==> config.mk <==
export PLATFORM = asap7
export DESIGN_NAME = flash_cmd_sequencer
export DESIGN_NICKNAME = d
export VERILOG_FILES = /design/src/rtl/flash_cmd_sequencer.sv
export SDC_FILE = /design/constraint.sdc
export NUM_CORES = 1
export LEC_CHECK = 0
export BUFFER_PORTS_ARGS = -buffer_cell BUFx2_ASAP7_75t_R
export CAP_MARGIN = 25
export CORE_ASPECT_RATIO = 0.6
export CORE_MARGIN = 1
export CORE_UTILIZATION = 53
export CORNER = WC
export CTS_CLUSTER_SIZE = 30
export DETAILED_ROUTE_END_ITERATION = 8
export GPL_TIMING_DRIVEN = 0
export PLACE_DENSITY = 0.77
export SETUP_SLACK_MARGIN = 15.0
export SLEW_MARGIN = 20
export SYNTH_ARGS = -nofsm -noshare
export SYNTH_HDL_FRONTEND = slang
export SYNTH_SLANG_ARGS = --single-unit
export TNS_END_PERCENT = 5
==> constraint.sdc <==
# times in ps, capacitances in fF
create_clock -name m2 -period 590 [get_ports m2]
set_input_delay 29.5 -clock m2 [delete_from_list [all_inputs] [get_ports m2]]
set_output_delay 29.5 -clock m2 [all_outputs]
set_load 2 [all_outputs]
==> src/rtl/flash_cmd_sequencer.sv <==
// Command-sequence tracker for a parallel NOR flash behind the PRG ROM window.
// Decodes unlock/program/erase/autoselect cycles and models the flash busy time.
module flash_cmd_sequencer #(
  parameter logic [23:0] PROG_CYCLES         = 24'd40,
  parameter logic [23:0] SECTOR_ERASE_CYCLES = 24'd1_000_000,
  parameter logic [23:0] CHIP_ERASE_CYCLES   = 24'd16_000_000
) (
  input  logic        m2,
  input  logic        reset,
  input  logic        wr_valid,
  input  logic [14:0] wr_addr,
  input  logic [7:0]  wr_data,
  input  logic        prg_write_enabled,
  output logic        we_allow,
  output logic        busy,
  output logic        autoselect,
  output logic        seq_error,
  output logic [3:0]  state_code,
  output logic [15:0] prog_count
);

  typedef enum logic [3:0] {
    S_IDLE   = 4'd0,
    S_U1     = 4'd1,
    S_U2     = 4'd2,
    S_PROG   = 4'd3,
    S_E80    = 4'd4,
    S_EU1    = 4'd5,
    S_EU2    = 4'd6,
    S_BUSY_P = 4'd7,
    S_BUSY_E = 4'd8,
    S_ASEL   = 4'd9
  } state_t;

  state_t      state_q, state_d;
  logic [23:0] timer_q, timer_d;
  logic [15:0] cnt_q, cnt_d;
  logic        err_q, err_d;

  logic        wr_en;
  logic [10:0] addr_lo;
  logic        is_555, is_2aa, is_f0;
  logic        u1_match, u2_match;
  logic        bad_seq;
  logic        unused_addr_hi;

  function automatic logic [15:0] sat_inc16(input logic [15:0] v);
    return (v == 16'hFFFF) ? v : v + 16'd1;
  endfunction

  assign wr_en          = wr_valid & prg_write_enabled;
  assign addr_lo        = wr_addr[10:0];
  assign unused_addr_hi = ^wr_addr[14:11];
  assign is_555         = (addr_lo == 11'h555);
  assign is_2aa         = (addr_lo == 11'h2AA);
  assign is_f0          = (wr_data == 8'hF0);
  assign u1_match       = is_555 & (wr_data == 8'hAA);
  assign u2_match       = is_2aa & (wr_data == 8'h55);

  always_comb begin
    state_d = state_q;
    timer_d = timer_q;
    cnt_d   = cnt_q;
    err_d   = 1'b0;
    bad_seq = 1'b0;
    case (state_q)
      // Busy states ignore the bus entirely; only the timer moves.
      S_BUSY_P, S_BUSY_E: begin
        if (timer_q == 24'd0) state_d = S_IDLE;
        else                  timer_d = timer_q - 24'd1;
      end
      S_IDLE: begin
        if (wr_en && u1_match) state_d = S_U1;
      end
      S_U1: begin
        if (wr_en) begin
          if (u2_match) state_d = S_U2;
          else          bad_seq = 1'b1;
        end
      end
      S_U2: begin
        if (wr_en) begin
          if (is_555 && wr_data == 8'hA0)      state_d = S_PROG;
          else if (is_555 && wr_data == 8'h80) state_d = S_E80;
          else if (is_555 && wr_data == 8'h90) state_d = S_ASEL;
          else                                 bad_seq = 1'b1;
        end
      end
      S_PROG: begin
        if (wr_en) begin
          state_d = S_BUSY_P;
          timer_d = PROG_CYCLES - 24'd1;
          cnt_d   = sat_inc16(cnt_q);
        end
      end
      S_E80: begin
        if (wr_en) begin
          if (u1_match) state_d = S_EU1;
          else          bad_seq = 1'b1;
        end
      end
      S_EU1: begin
        if (wr_en) begin
          if (u2_match) state_d = S_EU2;
          else          bad_seq = 1'b1;
        end
      end
      S_EU2: begin
        if (wr_en) begin
          if (is_555 && wr_data == 8'h10) begin
            state_d = S_BUSY_E;
            timer_d = CHIP_ERASE_CYCLES - 24'd1;
          end else if (wr_data == 8'h30) begin
            state_d = S_BUSY_E;
            timer_d = SECTOR_ERASE_CYCLES - 24'd1;
          end else begin
            bad_seq = 1'b1;
          end
        end
      end
      S_ASEL: begin
        if (wr_en && is_f0) state_d = S_IDLE;
      end
      default: state_d = S_IDLE;
    endcase
    // F0 is the documented reset command, so it aborts silently.
    if (bad_seq) begin
      state_d = S_IDLE;
      err_d   = ~is_f0;
    end
  end

  always_ff @(posedge m2) begin
    if (reset) begin
      state_q <= S_IDLE;
      timer_q <= 24'd0;
      cnt_q   <= 16'd0;
      err_q   <= 1'b0;
    end else begin
      state_q <= state_d;
      timer_q <= timer_d;
      cnt_q   <= cnt_d;
      err_q   <= err_d;
    end
  end

  assign busy       = (state_q == S_BUSY_P) || (state_q == S_BUSY_E);
  assign autoselect = (state_q == S_ASEL);
  assign we_allow   = prg_write_enabled & ~busy;
  assign seq_error  = err_q;
  assign state_code = state_q;
  assign prog_count = cnt_q;

endmodule

==> results of run 1 <==
-- stage by stage --
stage,hold WS (ps),std cells
2_1_floorplan,61.8,387
3_3_place_gp,70.0,484
3_5_place_dp,70.2,484
4_1_cts,13.4,498
5_1_grt,13.2,498
6_report,13.1,498
-- power groups by stage --
stage	clock, W	combinational [W]	sequential (W)
5_1_grt	0.0000598	0.00000960	0.0000706
3_3_place_gp	0	0.00000870	0.0000737
3_5_place_dp	0	0.00000879	0.0000737
4_1_cts	0.0000578	0.00000908	0.0000706
2_1_floorplan	0	0.00000460	0.0000737
6_report	0.0000574	0.00000919	0.0000706
-- cell type report --
class                           instances  area, um2  area share [%]
Clock buffer                            7       1.15            2.21
Sequential cell                        45       13.1            25.2
Multi-Input combinational cell        276       28.1            54.1
Clock inverter                          1      0.117           0.224
Tap cell                               52       1.52            2.92
Inverter                               38       1.69            3.25
Buffer                                 28       2.58            4.96
Timing Repair Buffer                   51       3.72            7.15
-- registers in the layout, summed over array words and instances, names as in the netlist --
| signal | count |
|---|---|
| seq_error | 1 |
| timer_q | 24 |
| state_code | 4 |
| prog_count | 16 |
-- how the worst max path moves through the flow --
stage / startpoint / endpoint / cells past startpoint
6_report: timer_q[0] / state_code[1] / 10
5_1_grt: timer_q[0] / state_code[1] / 10
4_1_cts: timer_q[0] / timer_q[1] / 11
3_5_place_dp: timer_q[1] / state_code[0] / 9
3_3_place_gp: timer_q[2] / state_code[1] / 9
2_1_floorplan: timer_q[1] / state_code[0] / 9
-- per-layer routing --
layer / track usage (%) / part of all wire [%] / up-vias
M1: - / - / 1480
M2: 26.0 / 42 / 1960
M3: 15.9 / 41 / 288
M4: 2.93 / 13 / 32
M5: 2.78 / 3.2 / 2
M6: 0 / 0 / 0
M7: 0 / 0 / -
-- worst max-delay path: stages (launching register included) --
cell	delay, ps
DFFHQNx1	86
BUFx6f	35
AND5x2	60
AND3x1	47
BUFx6f	34
AND4x2	63
AOI21x1	22
OR4x1	74
OR4x1	63
OA211x2	58
BUFx6f	27
-- what timing repair did --
item / 4_1_cts / 5_1_grt
setup endpoints to repair: 22 / 22
cloned: 0 / 0
hold buffers: 3 / 0
pin swaps: 0 / 2
setup buffers: 3 / 0
hold endpoints to repair: 5 / 0
gates resized for setup: 0 / 10
-- kinds of logic after synthesis --
family	Yosys count	share of synthesized area (%)
buffers and inverters	66	8.98
XOR/XNOR	6	2.13
AO/OA/AOI/OAI	99	24.0
flip-flops	45	29.1
AND/OR/NAND/NOR	171	35.8
-- placed cells by master (no fill, tap or decap), types with 2 or more instances in the layout --
master	instances
BUFx2	70
DFFHQNx1	45
INVx1	36
NAND2x1	34
AO21x1	32
AND3x1	27
AND2x2	22
AOI21x1	20
OR4x1	18
OR3x1	17
OA21x2	17
NOR2x1	13
OA211x2	12
OR2x2	11
AND4x1	9
OR5x1	8
OAI21x1	8
BUFx6f	6
XNOR2x2	5
BUFx4	5
AND5x1	4
AND4x2	3
INVx2	2
BUFx4f	2
AOI221x1	2
AO32x1	2
OR2x4	2
AOI211x1	2
==> metrics.md, run 1 <==
| Metric | Value |
|---|---|
| Status | `finished clean` |
| Final core occ | `between 60% and 70%` |
| Reg clk slew, reported paths | `approximately 41 ps` |
| Yosys synthesis warning count | `1` |
| Tot GR Track Use | `9.70%` |
| Final setup TNS | `0 ps` |
| Port bufs | `between 40 and 50` |
| Int Power | `0.000106 W` |
| Post-Route WL | `between 900 and 1000 um` |
| Detail Route Antenna Nets | `0` |
| Post-synth top flop | `DFFHQNx1` |
| Sequential area share after synthesis | `29.1%` |
| # rows | `26` |
| Ant. Diodes | `0` |
| Flop and latch count out of synthesis | `45` |
| Slew Viols, Final | `0` |
| Starting density of the core | `54.1%` |
| DIE AREA | `127 um2` |
| Flop-to-flop setup slack | `around 18 ps` |
| Final hold violations | `0` |
| M3 WL post-DR | `410 um` |
| RR Startpoint | `timer_q[0]` |
| Worst-path fanout max | `10` |
| # DRC | `0` |
| CTS Sinks | `45` |
| Filler Cells Inserted | `439` |
| Fmax | `1.75 GHz` |
| Async set or reset register ratio after synthesis | `0%` |
| Area Overhead vs Synth | `15.2%` |
| Worst VDD drop | `0.950 mV` |
| Worst min-delay path class | `in -> reg` |
| Vias in the first global route | `3386` |
| Area contributors post-synth | `DFFHQNx1 (29%), NAND2x1 (6.6%), AO21x1 (6.2%), AND3x1 (5.2%), AOI21x1 (5.2%)` |
| Hold depth | `4` |
| Initial drt markers | `70` |
| Syn avg cell area | `~0.12 um2` |
| Endpoints failing setup | `0` |
| Max-Cap Viols | `0` |
| Synth top cells by count | `DFFHQNx1 (45), INVx1 (36), NAND2x1 (34), AO21x1 (32), AND3x1 (27)` |
| FF-to-FF path depth | `10` |
| Placement Setup Slack | `-17.9 ps` |
| Clock share of power | `41.8%` |
| CTS buffer count | `5` |
| Clk buf depth | `2` |
| Post-synth top area share | `approximately 29%` |
| Final #Nets | `472` |
| Cell accounting for the most synthesized area | `DFFHQNx1` |
| Worst Hold Path EP | `timer_q[2]` |
| Switch Pwr | `0.0000305 W` |
| GRT overflow | `0` |
| CP required | `677 ps` |
| Slew margin rel. | `around two thirds` |
| Worst Path Class, Setup | `reg -> reg` |
| Avg WL per Cell | `2.00 um` |
| Power share of the sequential group | `51.5%` |
| Crit start category | `register` |
| Least-Margin Pin Slew | `110 ps` |
| Vias/cell | `7.55` |
| Via total after detailed routing | `3762` |
| Critical Path AT | `659 ps` |
| Min-delay src | `reset` |
| Yosys cell types | `35` |
| Pwr dens | `2640 nW/um2` |
| DRT M2 WL | `approximately 420 um` |
| Post-route cell area | `52.0 um2` |
| Tot Pwr | `0.000137 W` |
| P_leak | `831 nW` |
| M4 WL | `133 um` |
| Die Wd | `13.9 um` |
| Worst skew pair latency | `approximately 85 ps` |
| First-pass GRT wire length | `~1600 um` |
| Layout Skew | `5.14 ps` |
| Gpl congestion | `between 0.5 and 0.6` |
| Mapped Nets | `414` |
| Depth of the CTS H-tree | `2` |
| Placed Area | `50.0 um2` |
| Root Driver | `BUFx4` |
| Largest net degree at the start of global routing | `16` |
| TritonCTS clock tree | `built` |
| R2r endpoint | `state_code[1]` |
| Core ar. | `83.4 um2` |
| Fin crit share | `96.9%` |
| Sw Share | `22.2%` |
| Unrepaired setup endpoints after global routing | `true` |
| Worst setup margin | `18.1 ps` |
| Dpl hpwl | `about 760 um` |
| Syn Std Cell Area | `45.2 um2` |
| Syn Inst Count | `around 390` |
| DRT Pass-1 Iters | `4` |
| Count leader, synth | `DFFHQNx1` |
| Fraction of layout cells with a size suffix above 1 | `37.2%` |
| Logic pwr share | `6.7%` |
| Die H | `around 9.2 um` |
| Boundary Pins | `51` |
| Worst Setup End Kind | `register` |
| Crit path time final | `572 ps` |
Note: power is estimated with default switching activity, not from simulation.
==> run 2: changes to the inputs <==
--- a/config.mk
+++ b/config.mk
@@ -7,9 +7,11 @@
 export LEC_CHECK = 0
 export BUFFER_PORTS_ARGS = -buffer_cell BUFx2_ASAP7_75t_R
 export CAP_MARGIN = 25
+export CELL_PAD_IN_SITES_DETAIL_PLACEMENT = 0
+export CELL_PAD_IN_SITES_GLOBAL_PLACEMENT = 1
 export CORE_ASPECT_RATIO = 0.6
 export CORE_MARGIN = 1
-export CORE_UTILIZATION = 53
+export CORE_UTILIZATION = 41
 export CORNER = WC
 export CTS_CLUSTER_SIZE = 30
 export DETAILED_ROUTE_END_ITERATION = 8
==> run 2 against run 1 <==
Compared with the run above:
- first-iteration DRC count rose by 16%
- worst hold slack improved by 3.5 ps
- final cell count rose by 1.8%
- sequential cell count did not move
- via count rose by 1.5%
- clock power fell by 30%
- critical endpoint unchanged
- clock skew rose by 0.87 ps
- sequential power barely moved
- non-clock buffer count rose by 3
- clock-buffer cell count fell by 1
- wire length rose by 5.5%
- sequential share of layout area rose by 0.085 points
==> metrics.md, run 2 (synthesized netlist as in run 1, its figures left out) <==
| Metric | Value |
|---|---|
| Dpl hpwl | `800 um (was 760 um)` |
| Avg WL per Cell | `2.08 um (was 2.00 um)` |
| CTS Sinks | `45 (unchanged)` |
| CTS buffer count | `5 (unchanged)` |
| Vias/cell | `7.53 (was 7.55)` |
| Least-Margin Pin Slew | `121 ps (was 110 ps)` |
| Critical Path AT | `653 ps (was 659 ps)` |
| Slew Viols, Final | `0 (unchanged)` |
| Min-delay src | `reset (unchanged)` |
| Root Driver | `BUFx4 (unchanged)` |
| Final #Nets | `475 (was 472)` |
| Flop-to-flop setup slack | `23 ps (was 18 ps)` |
| Core ar. | `106 um2 (was 83.4 um2)` |
| P_leak | `819 nW (was 831 nW)` |
| Ant. Diodes | `0 (unchanged)` |
| Crit start category | `register (unchanged)` |
| Status | `finished clean (unchanged)` |
| Fin cells | `507 (was 498)` |
| DRT M2 WL | `491 um (was 421 um)` |
| FF-to-FF path depth | `10 (unchanged)` |
| Fmax | `1.76 GHz (was 1.75 GHz)` |
| Endpoints failing setup | `0 (unchanged)` |
| Gpl congestion | `0.564 (was 0.546)` |
| Unrepaired setup endpoints after global routing | `true (unchanged)` |
| Detail Route Antenna Nets | `0 (unchanged)` |
| # DRC | `0 (unchanged)` |
| TritonCTS clock tree | `built (unchanged)` |
| Placed Area | `50.1 um2 (was 50.0 um2)` |
| Reg clk slew, reported paths | `40 ps (was 41 ps)` |
| Depth of the CTS H-tree | `2 (unchanged)` |
| First-pass GRT wire length | `1660 um (was 1620 um)` |
| Commonest non-fill, non-tap cell in the layout | `BUFx2 (unchanged)` |
| Tot Pwr | `0.000120 W (was 0.000137 W)` |
| Slew margin rel. | `62.1% (was 65.6%)` |
| Initial drt markers | `81 (was 70)` |
| Post-Route WL | `1050 um (was 998 um)` |
| Largest register FFs | `24 (unchanged)` |
| DRT Pass-1 Iters | `4 (unchanged)` |
| Worst Path Class, Setup | `reg -> reg (unchanged)` |
| CP required | `676 ps (was 677 ps)` |
| Vias in the first global route | `3409 (was 3386)` |
| Final hold violations | `0 (unchanged)` |
| DIE AREA | `157 um2 (was 127 um2)` |
| Die H | `10.1 um (was 9.15 um)` |
| Worst skew pair latency | `85 ps (about the same)` |
| Layout Skew | `6.02 ps (was 5.14 ps)` |
| Worst min-delay path class | `in -> reg (unchanged)` |
| Fin crit share | `96.1% (was 96.9%)` |
| Worst Hold Path EP | `timer_q[2] (unchanged)` |
| Pwr dens | `2320 nW/um2 (was 2640 nW/um2)` |
| Post-route cell area | `51.8 um2 (was 52.0 um2)` |
| Crit path time final | `567 ps (was 572 ps)` |
| M4 WL | `116 um (was 133 um)` |
| Fraction of layout cells with a size suffix above 1 | `37.6% (was 37.2%)` |
| Biggest register | `timer_q (unchanged)` |
| Tot GR Track Use | `8.27% (was 9.70%)` |
| Largest net degree at the start of global routing | `15 (was 16)` |
| RR Startpoint | `timer_q[0] (unchanged)` |
| Clk buf depth | `2 (unchanged)` |
| Worst-path fanout max | `8 (was 10)` |
| Leading cell types in the layout, fill and taps excluded | `BUFx2 (74), DFFHQNx1 (45), INVx1 (36) (was BUFx2 (70), DFFHQNx1 (45), INVx1 (36))` |
| GRT overflow | `0 (unchanged)` |
| Final setup TNS | `0 ps (unchanged)` |
| Boundary Pins | `51 (unchanged)` |
| Port bufs | `45 (unchanged)` |
| Via total after detailed routing | `3820 (was 3762)` |
| M3 WL post-DR | `416 um (was 410 um)` |
| R2r endpoint | `state_code[1] (unchanged)` |
| Cell total after placement | `490 (was 484)` |
| Hold depth | `4 (unchanged)` |
| Worst Setup End Kind | `register (unchanged)` |
| Die Wd | `15.5 um (was 13.9 um)` |
| Starting density of the core | `42.7% (was 54.1%)` |
| # rows | `29 (was 26)` |
| Area Overhead vs Synth | `14.8% (was 15.2%)` |
| Hold Slack | `16.6 ps (was 13.1 ps)` |
| Max-Cap Viols | `0 (unchanged)` |
| Worst VDD drop | `0.896 mV (was 0.950 mV)` |
-- run 2: per-layer routing --
layer / up-vias / share of wire (%) / GRT usage [%]
M7: - / 0 / 0
M6: 0 / 0 / 0
M5: 0 / 2.7 / 2.07
M4: 42 / 11 / 2.61
M3: 254 / 40 / 13.3
M2: 2039 / 47 / 22.4
M1: 1485 / - / -
-- run 2: repair_timing --
item | 4_1_cts | 5_1_grt
gates resized for setup | 4 | 4
setup buffers | 3 | 3
endpoints found under the hold margin | 5 | 0
hold buffers | 3 | 0
endpoints found under the setup margin | 22 | 26
pin swaps | 1 | 1
gates cloned | 0 | 0
-- run 2: cell type report --
cell class                      count  area [um2]
Clock inverter                      2       0.175
Clock buffer                        6       0.583
Tap cell                           58        1.69
Inverter                           38        1.69
Multi-Input combinational cell    276        28.1
Sequential cell                    45        13.1
Timing Repair Buffer               54        3.94
Buffer                             28        2.52
Fill cell                         591        53.9
-- run 2: worst max path at each step --
| stage | startpoint | end | depth (start not counted) |
|---|---|---|---|
| 6_report | timer_q[0] | state_code[1] | 10 |
| 5_1_grt | timer_q[0] | state_code[1] | 10 |
| 4_1_cts | timer_q[0] | timer_q[18] | 11 |
| 3_5_place_dp | timer_q[2] | state_code[1] | 9 |
| 3_3_place_gp | timer_q[2] | state_code[1] | 9 |
| 2_1_floorplan | timer_q[1] | state_code[0] | 9 |
-- run 2: per-stage QoR --
step,utilization (%),setup slack [ps]
floorplan,-,18.5
global placement,47.4,-22.8
detailed placement,47.4,-26.0
CTS,48.6,12.9
global route,49.0,11.6
finish,49.0,23.2
-- run 2: where the power goes --
part            total [W]    switching (W)  internal (W)
Combinational  0.00000934       0.00000518    0.00000346
Sequential      0.0000706  0.0000000000119     0.0000705
Clock           0.0000401        0.0000253     0.0000148
Total            0.000120        0.0000305     0.0000887
-- run 2: worst max-delay path, stage by stage, from the launching register on --
cell and delay [ps]:
DFFHQNx1 87, BUFx6f 31, AND5x2 61, AND3x1 43, BUFx6f 32, AND4x2 63, AOI21x1 24, OR4x1 75
OR4x1 64, OA211x2 59, BUFx6f 28
==> run 3: changes to the inputs <==
--- a/config.mk
+++ b/config.mk
@@ -11,12 +11,12 @@
 export CELL_PAD_IN_SITES_GLOBAL_PLACEMENT = 1
 export CORE_ASPECT_RATIO = 0.6
 export CORE_MARGIN = 1
-export CORE_UTILIZATION = 41
+export CORE_UTILIZATION = 30
 export CORNER = WC
 export CTS_CLUSTER_SIZE = 30
 export DETAILED_ROUTE_END_ITERATION = 8
 export GPL_TIMING_DRIVEN = 0
-export PLACE_DENSITY = 0.77
+export PLACE_DENSITY = 0.6
 export SETUP_SLACK_MARGIN = 15.0
 export SLEW_MARGIN = 20
 export SYNTH_ARGS = -nofsm -noshare
==> constraint.sdc (replaced) <==
# times in ps, capacitances in fF
create_clock -name m2 -period 590 [get_ports m2]
set_input_delay 29.5 -clock m2 [delete_from_list [all_inputs] [get_ports m2]]
set_output_delay 29.5 -clock m2 [all_outputs]
set_load 5 [all_outputs]
==> run 3 against run 2 <==
Compared with the run above:
- the flow now finishes with violations (hold timing)
- die area increased by 30%
- worst hold slack got worse by 17 ps
- critical endpoint is now state_code[0]
- via count decreased by 5.0%
- critical path type unchanged
- clock skew decreased by 0.87 ps
==> metrics.md, run 3 (synthesized netlist as in run 1, its figures left out) <==
| Metric | Value |
|---|---|
| Status | `complete, but fails checks (was finished clean)` |
| Failing checks | `hold timing` |
| Unrepaired setup endpoints after global routing | `true (unchanged)` |
| Commonest non-fill, non-tap cell in the layout | `BUFx2 (unchanged)` |
| Worst VDD drop | `0.759 mV (was 0.896 mV)` |
| Post-route cell area | `52.0 um2 (was 51.8 um2)` |
| Biggest register | `timer_q (unchanged)` |
| GRT overflow | `0 (unchanged)` |
| Hold Slack | `-0.673 ps (was 16.6 ps)` |
| Critical Path AT | `652 ps (was 653 ps)` |
| Fin crit share | `95.7% (was 96.1%)` |
| # DRC | `0 (unchanged)` |
| Tot GR Track Use | `6.44% (was 8.27%)` |
| Worst setup margin | `25.2 ps (was 23.2 ps)` |
| Endpoints failing setup | `0 (unchanged)` |
| Largest net degree at the start of global routing | `15 (unchanged)` |
| M3 WL post-DR | `436 um (was 416 um)` |
| Gpl congestion | `0.545 (was 0.564)` |
| Final hold violations | `1 (was 0)` |
| Slew Viols, Final | `0 (unchanged)` |
| Worst skew pair latency | `85 ps (about the same)` |
| Fin cells | `514 (was 507)` |
| DR top layer | `M5 (unchanged)` |
| Die H | `11.5 um (was 10.1 um)` |
| Reg clk slew, reported paths | `42 ps (was 40 ps)` |
| Boundary Pins | `51 (unchanged)` |
| Placed Area | `50.4 um2 (was 50.1 um2)` |
| CP required | `677 ps (was 676 ps)` |
| Least-Margin Pin Slew | `117 ps (was 121 ps)` |
| Pwr dens | `2310 nW/um2 (was 2320 nW/um2)` |
| Worst Path Class, Setup | `reg -> reg (unchanged)` |
| Vias in the first global route | `3368 (was 3409)` |
| Port bufs | `45 (unchanged)` |
| Starting density of the core | `31.2% (was 42.7%)` |
| Final core occ | `35.9% (was 49.0%)` |
| Ant. Diodes | `0 (unchanged)` |
| Area Overhead vs Synth | `15.1% (was 14.8%)` |
| Fraction of layout cells with a size suffix above 1 | `37.2% (was 37.6%)` |
| Depth of the CTS H-tree | `2 (unchanged)` |
| Worst min-delay path class | `in -> reg (unchanged)` |
| Tot Pwr | `0.000120 W (about the same)` |
| Initial drt markers | `76 (was 81)` |
| Max-Cap Viols | `0 (unchanged)` |
| Crit path time final | `565 ps (was 567 ps)` |
| DRT M2 WL | `546 um (was 491 um)` |
| DRT Pass-1 Iters | `4 (unchanged)` |
| Placement Setup Slack | `-25.7 ps (was -26.0 ps)` |
| Detail Route Antenna Nets | `0 (unchanged)` |
| # rows | `34 (was 29)` |
| Worst Setup End Kind | `register (unchanged)` |
| Die Wd | `17.8 um (was 15.5 um)` |
| Final #Nets | `472 (was 475)` |
| Via total after detailed routing | `3628 (was 3820)` |
| Cell total after placement | `500 (was 490)` |
| Root Driver | `BUFx4 (unchanged)` |
| Leading cell types in the layout, fill and taps excluded | `BUFx2 (71), DFFHQNx1 (45), INVx1 (36) (was BUFx2 (74), DFFHQNx1 (45), INVx1 (36))` |
| Clk buf depth | `2 (unchanged)` |
| TritonCTS clock tree | `built (unchanged)` |
| P_leak | `821 nW (was 819 nW)` |
| Avg WL per Cell | `2.14 um (was 2.08 um)` |
| Largest register FFs | `24 (unchanged)` |
| Crit start category | `register (unchanged)` |
| Layout Skew | `5.15 ps (was 6.02 ps)` |
| M4 WL | `100 um (was 116 um)` |
| Post-Route WL | `1100 um (was 1050 um)` |
| Vias/cell | `7.06 (was 7.53)` |
| First-pass GRT wire length | `1710 um (was 1660 um)` |
| Dpl hpwl | `841 um (was 800 um)` |
| Core ar. | `145 um2 (was 106 um2)` |
| Fmax | `1.77 GHz (was 1.76 GHz)` |
| Slew margin rel. | `63.6% (was 62.1%)` |
| Worst-path fanout max | `6 (was 8)` |
| CTS buffer count | `5 (unchanged)` |
| CTS Sinks | `45 (unchanged)` |
| DIE AREA | `205 um2 (was 157 um2)` |
[run 3: cell count changes in the layout (fill, tap and decap cells not counted)]
cell	delta
BUFx2	-3
BUFx6f	+3
BUFx4f	-3
[run 3: timing repair]
| item | 4_1_cts | 5_1_grt |
|---|---|---|
| hold buffers | 2 | 0 |
| hold endpoints to repair | 4 | 0 |
| setup buffers | 3 | 1 |
| resized for setup | 3 | 8 |
| pin swaps | 0 | 2 |
| endpoints found under the setup margin | 22 | 25 |
[run 3: through the flow]
step	hold WS, ps	setup TNS, ps
final	-0.673	0
after global routing	0.0438	0
after CTS	0.197	0
after detailed placement	74.9	-95.0
after global placement	74.7	-97.0
after floorplan	61.8	0
[run 3: area by class of cell]
cell class              instances  area (um2)
plain buffers                  28        2.61
flip-flops and latches         45        13.1
clock inverters                 2       0.175
fillers                       770        92.8
repair buffers                 51        3.72
clock buffers                   6       0.583
multi-input cells             276        28.1
inverters                      38        1.69
well taps                      68        1.98
[run 3: where the power goes]
group	leakage (nW)	internal (W)	total, W	switching (W)
Combinational	697	0.00000339	0.00000923	0.00000514
Clock	12.0	0.0000148	0.0000401	0.0000253
Sequential	112	0.0000705	0.0000706	0.0000000000131
[run 3: path summary, 6_finish.rpt]
| check | from | end | slack [ps] | cells after the start |
|---|---|---|---|---|
| worst max-delay path | timer_q[12] | state_code[0] | 25 | 8 |
| worst min-delay path | reset | timer_q[21] | -0.7 | 3 |
| worst max register to register | timer_q[12] | state_code[0] | 25 | 8 |
| worst min register to register | timer_q[20] | timer_q[20] | 93 | 1 |
[run 3: metal layers]
metal	vias to the layer above	track usage [%]
M7	-	0
M6	0	0
M5	0	1.23
M4	19	2.25
M3	178	10.4
M2	1951	17.9
M1	1480	-
[run 3: worst max-delay path, cell delays in order (launching register included)]
cell and delay, ps:
DFFHQNx1 113, AND3x1 68, AND5x1 74, AND4x2 67
AOI21x1 23, OR4x1 73, OR4x1 62, OA211x2 58
BUFx6f 27
